[config.mk]
export PLATFORM = ihp-sg13g2
export DESIGN_NAME = neuron_mac
export DESIGN_NICKNAME = d
export VERILOG_FILES = /design/src/rtl/neuron_mac.sv
export SDC_FILE = /design/constraint.sdc
export NUM_CORES = 1
export LEC_CHECK = 0
export BUFFER_PORTS_ARGS = -buffer_cell sg13g2_buf_2
export CORE_ASPECT_RATIO = 0.8
export CORE_UTILIZATION = 45
export DETAILED_ROUTE_END_ITERATION = 12
export HOLD_SLACK_MARGIN = 0.05
export PLACE_DENSITY = 0.72
export SLEW_MARGIN = 20
export SYNTH_ARGS = -nofsm -noshare
export SYNTH_HDL_FRONTEND = slang
export SYNTH_SLANG_ARGS = --single-unit
export TNS_END_PERCENT = 10
[constraint.sdc]
create_clock -name clk -period 5.5 [get_ports clk]
set_input_delay 0.55 -clock clk [delete_from_list [all_inputs] [get_ports clk]]
set_output_delay 0.55 -clock clk [all_outputs]
set_load 0.03 [all_outputs]
[src/rtl/neuron_mac.sv]
// rtl/neuron_mac.sv - streaming multi-beat MAC neuron with bias, ReLU and saturation
module neuron_mac #(
  parameter int DW    = 5,
  parameter int LANES = 4,
  parameter int BEATS = 4,
  parameter int OUT_W = 12
) (
  input  logic                    clk,
  input  logic                    rst_n,
  input  logic                    in_valid,
  output logic                    in_ready,
  input  logic [LANES*DW-1:0]     in_data,
  input  logic [LANES*DW-1:0]     in_weight,
  input  logic [OUT_W-1:0]        bias,
  input  logic                    relu_en,
  output logic                    out_valid,
  input  logic                    out_ready,
  output logic [OUT_W-1:0]        out_data,
  output logic                    out_sat
);

  localparam int PW    = 2 * DW;
  localparam int AW0   = 2 * DW + $clog2(LANES * BEATS);
  localparam int ACC_W = ((AW0 > OUT_W) ? AW0 : OUT_W) + 2;
  localparam int CW    = (BEATS > 1) ? $clog2(BEATS) : 1;

  localparam logic signed [ACC_W-1:0] SAT_MAX = {{(ACC_W-OUT_W+1){1'b0}}, {(OUT_W-1){1'b1}}};
  localparam logic signed [ACC_W-1:0] SAT_MIN = {{(ACC_W-OUT_W+1){1'b1}}, {(OUT_W-1){1'b0}}};

  typedef enum logic [1:0] {ST_ACCUM, ST_DRAIN, ST_OUT} state_e;

  state_e                   state_q, state_d;
  logic [CW-1:0]            beat_cnt_q, beat_cnt_d;
  logic signed [PW-1:0]     prod_q [LANES];
  logic signed [PW-1:0]     prod_d [LANES];
  logic                     pvld_q, pvld_d;
  logic signed [ACC_W-1:0]  acc_q, acc_d;
  logic signed [OUT_W-1:0]  bias_q, bias_d;
  logic                     relu_q, relu_d;
  logic                     out_valid_q, out_valid_d;
  logic [OUT_W-1:0]         out_data_q, out_data_d;
  logic                     out_sat_q, out_sat_d;

  logic                     accept;
  logic signed [DW-1:0]     d_lane [LANES];
  logic signed [DW-1:0]     w_lane [LANES];
  logic signed [ACC_W-1:0]  prod_sum;
  logic signed [ACC_W-1:0]  final_v;

  assign in_ready  = (state_q == ST_ACCUM);
  assign accept    = in_valid && in_ready;
  assign out_valid = out_valid_q;
  assign out_data  = out_data_q;
  assign out_sat   = out_sat_q;

  always_comb begin
    prod_sum = '0;
    for (int i = 0; i < LANES; i++) begin
      d_lane[i] = in_data[i*DW +: DW];
      w_lane[i] = in_weight[i*DW +: DW];
      prod_sum  = prod_sum + ACC_W'(prod_q[i]);
    end
    // ReLU is applied before clipping so a clamped zero never reports saturation
    final_v = acc_q + prod_sum + ACC_W'(bias_q);
    if (relu_q && final_v[ACC_W-1]) begin
      final_v = '0;
    end
  end

  always_comb begin
    state_d     = state_q;
    beat_cnt_d  = beat_cnt_q;
    prod_d      = prod_q;
    pvld_d      = accept;
    acc_d       = acc_q;
    bias_d      = bias_q;
    relu_d      = relu_q;
    out_valid_d = out_valid_q;
    out_data_d  = out_data_q;
    out_sat_d   = out_sat_q;

    if (accept) begin
      for (int i = 0; i < LANES; i++) begin
        prod_d[i] = PW'(d_lane[i]) * PW'(w_lane[i]);
      end
    end

    if (pvld_q && state_q != ST_DRAIN) begin
      acc_d = acc_q + prod_sum;
    end

    case (state_q)
      ST_ACCUM: begin
        if (accept) begin
          if (beat_cnt_q == '0) begin
            bias_d = bias;
            relu_d = relu_en;
          end
          if (beat_cnt_q == CW'(BEATS - 1)) begin
            beat_cnt_d = '0;
            state_d    = ST_DRAIN;
          end else begin
            beat_cnt_d = beat_cnt_q + CW'(1);
          end
        end
      end
      ST_DRAIN: begin
        if (final_v > SAT_MAX) begin
          out_data_d = {1'b0, {(OUT_W-1){1'b1}}};
          out_sat_d  = 1'b1;
        end else if (final_v < SAT_MIN) begin
          out_data_d = {1'b1, {(OUT_W-1){1'b0}}};
          out_sat_d  = 1'b1;
        end else begin
          out_data_d = final_v[OUT_W-1:0];
          out_sat_d  = 1'b0;
        end
        out_valid_d = 1'b1;
        acc_d       = '0;
        state_d     = ST_OUT;
      end
      ST_OUT: begin
        if (out_ready) begin
          out_valid_d = 1'b0;
          state_d     = ST_ACCUM;
        end
      end
      default: state_d = ST_ACCUM;
    endcase
  end

  always_ff @(posedge clk or negedge rst_n) begin
    if (!rst_n) begin
      state_q     <= ST_ACCUM;
      beat_cnt_q  <= '0;
      for (int i = 0; i < LANES; i++) begin
        prod_q[i] <= '0;
      end
      pvld_q      <= 1'b0;
      acc_q       <= '0;
      bias_q      <= '0;
      relu_q      <= 1'b0;
      out_valid_q <= 1'b0;
      out_data_q  <= '0;
      out_sat_q   <= 1'b0;
    end else begin
      state_q     <= state_d;
      beat_cnt_q  <= beat_cnt_d;
      prod_q      <= prod_d;
      pvld_q      <= pvld_d;
      acc_q       <= acc_d;
      bias_q      <= bias_d;
      relu_q      <= relu_d;
      out_valid_q <= out_valid_d;
      out_data_q  <= out_data_d;
      out_sat_q   <= out_sat_d;
    end
  end

endmodule

==> results of run 1 <==
## area by class of cell
class	count	area, um2	share of cell area, %
clock buffers	17	749	3.73
clock inverters	8	43.5	0.217
inverters	64	348	1.73
multi-input cells	1295	13300	66.2
flip-flops and latches	88	4310	21.5
repair buffers	167	1340	6.68
## worst register-to-register path: cells and delay by family (launching register included)
kind | cells | stage delay, ps
AND/OR/NAND/NOR | 5 | 930
AO/OA/AOI/OAI | 10 | 1930
XOR/XNOR | 3 | 430
multiplexers | 1 | 150
buffers and inverters | 1 | 230
flip-flops | 1 | 240
## sequential cells by signal, indices dropped and copies added (netlist names), 2 cells and up
signal / cells
out_data: 12
bias_q: 12
acc_q: 16
prod_q: 40
beat_cnt_q: 2
state_q: 2
## worst min-delay path by stage
stage                                endpoint  cells after the start                      start
CTS                 beat_cnt_q[1]$_DFFE_PN0P_                      1  beat_cnt_q[1]$_DFFE_PN0P_
finish              beat_cnt_q[1]$_DFFE_PN0P_                      1  beat_cnt_q[1]$_DFFE_PN0P_
global placement    beat_cnt_q[1]$_DFFE_PN0P_                      1  beat_cnt_q[1]$_DFFE_PN0P_
floorplan           beat_cnt_q[1]$_DFFE_PN0P_                      1  beat_cnt_q[1]$_DFFE_PN0P_
global route         out_data[11]$_DFFE_PN0P_                      1   out_data[11]$_DFFE_PN0P_
detailed placement  beat_cnt_q[1]$_DFFE_PN0P_                      1  beat_cnt_q[1]$_DFFE_PN0P_
## metal layers
| metal | track usage, % | vias up | routed length (um) |
|---|---|---|---|
| Metal1 | - | 5461 | - |
| Metal2 | 19.3 | 4567 | 18400 |
| Metal3 | 12.7 | 225 | 15800 |
| Metal4 | 0.0222 | 0 | 1080 |
| Metal5 | 0 | - | 0 |
## kinds of logic after synthesis
logic type	synth area share [%]
xor+xnor	16.5
compound gates	20.8
buf+inv	10.2
flops	22.0
mux	3.24
simple gates	27.3
## stage by stage
step / hold slack, ps / cells / setup slack [ps]
after floorplan: 268 / 1638 / 2150
after global placement: 282 / 1614 / 1750
after detailed placement: 291 / 1614 / 1510
after CTS: 308 / 1639 / 1500
after global routing: 314 / 1639 / 1130
final: 307 / 1639 / 1460
## synthesized netlist by cell type (35+ instances only)
cell type,n
a21o_1,36
a21oi_1,107
a22oi_1,35
and2_1,40
buf_1,152
dfrbpq_1,88
inv_1,64
mux2_1,35
nand2_1,205
nand2b_1,52
nand3_1,45
nor2_1,121
nor2b_1,39
o21ai_1,203
or2_1,38
xnor2_1,166
xor2_1,57
==> flow_summary.toml, run 1 <==
[run_status]
status = "finished with violations"
violations = "fanout limit"

[worst_setup_path]
crit_fanout = 8
slowest_delay_ps = 370
start_kind = "flop"
critPathCaptureType = "flop"
cpLargestDelayFamily = "compound AO/OA/AOI/OAI gates"
r2r_start = "prod_q[10]$_DFFE_PN0P_"
path_cells = "xnor2_1 > xnor2_1 > o21ai_1 > a22oi_1 > or4_1 > and3_1 > a221oi_1 > or3_1 > a22oi_1 > a221oi_1 > a221oi_1 > a21o_1 > or3_1 > a221oi_1 > nand3_1 > mux2_1 > xor2_1 > o21ai_1 > buf_1 > o21ai_1"
crit_arrival_ps = 4210
crit_cells = 20
setup.worst_path.start = "prod_q[10]$_DFFE_PN0P_"
cp_data_required_time_ps = 5670
path_common_cell = "a221oi_1"
r2r_end = "out_data[7]$_DFFE_PN0P_"
worstSetupPathType = "reg2reg"
worst_path_max_delay_cell = "a221oi_1"
critPathCapture = "out_data[7]$_DFFE_PN0P_"
worst-path-buf-inv = 1
rrSetupSlack_ps = 1460
reg2reg_depth = 20

[yosys]
synthCells = 1638
synth_warnings = 1
synth.ff_latch_count = 88
syn_nets = 1695
syn_area_um2 = 19600
synthFlopType = "dfrbpq_1"
synth.distinct_cells = 34
ys_seq_area_share_pct = 22.0
synth_area_leaders = "dfrbpq_1 22%, xnor2_1 12%, o21ai_1 9.4%"
synth_area_leader_cell = "dfrbpq_1"
postSynthAreaPerCell_um2 = 12.0
yosys.area.top_type_share_pct = 22.0

[job]
max_cap_viol_count = 0

[global_routing]
grt_use_total_pct = 7.82
grt_overflow = 0
grt_max_degree = 17
grt_pass1_wl_um = 58400
grt_antenna_before_repair = 0
grt_pass1_vias = 10100

[placement]
place_area_um2 = 19300
gp_congestion = 0.493
portBuffers = 71
dp_hpwl_um = 28700

[sta]
hold_viol_final = 0
tns_ps = 0
rsz0062_at_grt = "no"
slew_headroom_pct = 85.1
drv_fanout = 1
setup_viol = 0
finalCritPeriodShare_pct = 73.4
worst_pin_slew_ps = 374
min_period_ps = 4040
max_freq_mhz = 248
finalMaxSlewViolations = 0
finalClockSkew_ps = 4.33

[cts]
cts_made_buffers = 17
cts_tree = "built"
cts_buffer_depth = 2
htree_levels = 4
clock-sinks = 88
cts_root_buf = "buf_8"
cts_setup_buffers = 0
cts_resized = 0
clk_pin_slew_worst_paths_ps = 30
holdBufCountCts = 0
clk_latency_ps = 300

[cells_and_area]
final_cell_mix = "205 x nand2_1, 203 x o21ai_1, 166 x xnor2_1"
area_growth_pct = 2.45
design_area_um2 = 20100
antenna_cells = 0
fillers = 2671
fin_nets = 1690
drive_above_1_share_pct = 6.10
utilization_pct = 46.6
layout_commonest_cell = "nand2_1"

[floorplanning]
start_util_pct = 45.5
die-area_um2 = 59500
row_count = 49
core_area_um2 = 43100
taps = 0
fp.dieH_um = 222
dieWidth_um = 268
io_pins = 72

[detailed_routing]
routed_wl_um = 35300
drt_iter0_drc = 606
vias_per_cell = 6.26
ant_nets = 0
wl_per_cell_um = 21.5
drtPass1Iterations = 5
vias = 10300
drc = 0

[hold_path]
hold_class = "reg2reg"
Power of run 1 is left out: the tool's default activity adds up to more than one toggle a clock period on the data nets, which glitch-free logic cannot reach.
==> inputs of run 2 (changes only) <==
--- a/config.mk
+++ b/config.mk
@@ -10,7 +10,7 @@
 export CORE_UTILIZATION = 45
 export DETAILED_ROUTE_END_ITERATION = 12
 export HOLD_SLACK_MARGIN = 0.05
-export PLACE_DENSITY = 0.72
+export PLACE_DENSITY = 0.74
 export SLEW_MARGIN = 20
 export SYNTH_ARGS = -nofsm -noshare
 export SYNTH_HDL_FRONTEND = slang
==> constraint.sdc (replaced) <==
create_clock -name clk -period 3.7 [get_ports clk]
set_input_delay 0.37 -clock clk [delete_from_list [all_inputs] [get_ports clk]]
set_output_delay 0.37 -clock clk [all_outputs]
set_load 0.03 [all_outputs]
==> flow_summary.toml, run 2 (synthesized netlist as in run 1, its figures left out) <==
[cells_and_area]
fin_nets = 1761
antenna_cells = 0
regMostFlops = "prod_q"
fin_cells = 1710
drive_above_1_share_pct = 7.49
largest_reg_flops = 40
layout_commonest_cell = "nand2_1"
final_cell_mix = "205 x nand2_1, 203 x o21ai_1, 166 x xnor2_1"
top_regs = "prod_q x40, acc_q x16"
area_growth_pct = 5.58
design_area_um2 = 20700

[placement]
place_area_um2 = 19300
dp.cells = 1618
gp_congestion = 0.493
portBuffers = 71
dp_hpwl_um = 29300

[global_routing]
grt_antenna_before_repair = 0
grt_pass1_wl_um = 59000
grt_overflow = 0
grt_pass1_vias = 9942
grt_use_total_pct = 7.95
grt_max_degree = 17

[detailed_routing]
vias_per_cell = 6.31
drt_iter0_drc = 584
ant_nets = 0
vias = 10800
wl_per_cell_um = 22.3
drtPass1Iterations = 5
routed_wl_um = 38200
drc = 0

[cts]
clk_pin_slew_worst_paths_ps = 30
cts_root_buf = "buf_8"
htree_levels = 4
cts_buffer_depth = 2
clk_latency_ps = 300
cts_made_buffers = 17
holdBufCountCts = 0
clock-sinks = 88
cts_tree = "built"

[worst_setup_path]
slowest_delay_ps = 210
cp_data_required_time_ps = 3860
worstSetupPathType = "reg2reg"
start_kind = "flop"
critPathCaptureType = "flop"
crit_arrival_ps = 3920
crit_fanout = 4
cpLargestDelayFamily = "buffers and inverters"
path_common_cell = "buf_1"
worst-path-buf-inv = 31
worst_path_max_delay_cell = "dfrbpq_2"

[run_status]
status = "finished with violations"
violations = "fanout limit, setup timing"

[floorplanning]
die-area_um2 = 59500
taps = 0
fp.dieH_um = 222
dieWidth_um = 268
io_pins = 72
core_area_um2 = 43100
start_util_pct = 45.5
row_count = 49

[sta]
finalClockSkew_ps = 7.44
finalMaxSlewViolations = 0
worst_pin_slew_ps = 329
setup_slack_ps = -51.8
hold_viol_final = 0
slew_headroom_pct = 86.9
setup_viol = 1
rsz0062_at_grt = "yes"
drv_fanout = 1
finalCritPeriodShare_pct = 101
hold_slack_ps = 233
min_period_ps = 3750
max_freq_mhz = 267

[hold_path]
hold_class = "in2reg"

[job]
max_cap_viol_count = 0
[run 2: cell types whose count changed in the layout (fill, tap and decap cells not counted), sizes merged]
cell,before,now
buf,184,255
[run 2: cell type report]
type	count	area (um2)
repair buffers	238	1890
multi-input cells	1295	13300
fillers	2601	22400
flip-flops and latches	88	4330
inverters	64	348
clock buffers	17	749
clock inverters	8	43.5
[run 2: per-layer routing]
layer / track usage (%) / vias to the layer above / wire length, um
Metal1: - / 5605 / -
Metal2: 20.2 / 4859 / 19900
Metal5: 0 / - / 0
Metal4: 0.193 / 0 / 1730
Metal3: 12.4 / 329 / 16500
[run 2: path summary, 6_finish.rpt]
check / startpoint / endpoint / slack, ps / depth (start not counted)
setup / recovery: prod_q[20]$_DFFE_PN0P_ / out_data[2]$_DFFE_PN0P_ / -50 / 40
hold / removal: out_ready / state_q[1]$_DFFE_PN0P_ / 230 / 2
setup reg to reg: prod_q[20]$_DFFE_PN0P_ / out_data[2]$_DFFE_PN0P_ / -50 / 40
hold reg to reg: beat_cnt_q[1]$_DFFE_PN0P_ / beat_cnt_q[1]$_DFFE_PN0P_ / 300 / 1
max in group asynchronous: rst_n / prod_q[24]$_DFFE_PN0P_ / 2580 / 4
min in group asynchronous: rst_n / acc_q[15]$_DFFE_PN0P_ / 540 / 2
[run 2: repair_timing]
action                                  CTS  global route
resized for setup                         1            20
pin swaps                                 2            44
setup buffers                             2            65
endpoints found under the setup margin    8            13
[run 2: per-stage QoR]
step / utilization (%) / setup TNS, ps / setup slack, ps
global route: 48.0 / -2280 / -359
floorplan: - / 0 / 353
global placement: 44.8 / 0 / 139
CTS: 46.7 / 0 / 12.4
detailed placement: 44.8 / -330 / -46.7
finish: 48.0 / -51.8 / -51.8
[run 2: worst reg2reg max path, delay by kind of cell, from the launching register on]
kind,cells,stage delay [ps]
buffers and inverters,31,2250
DFF,1,210
and+or+nand+nor,2,240
xor gates and xnor gates,4,500
muxes,1,170
AOI/OAI and AO/OA,2,240
Power of run 2 is left out for the same reason.
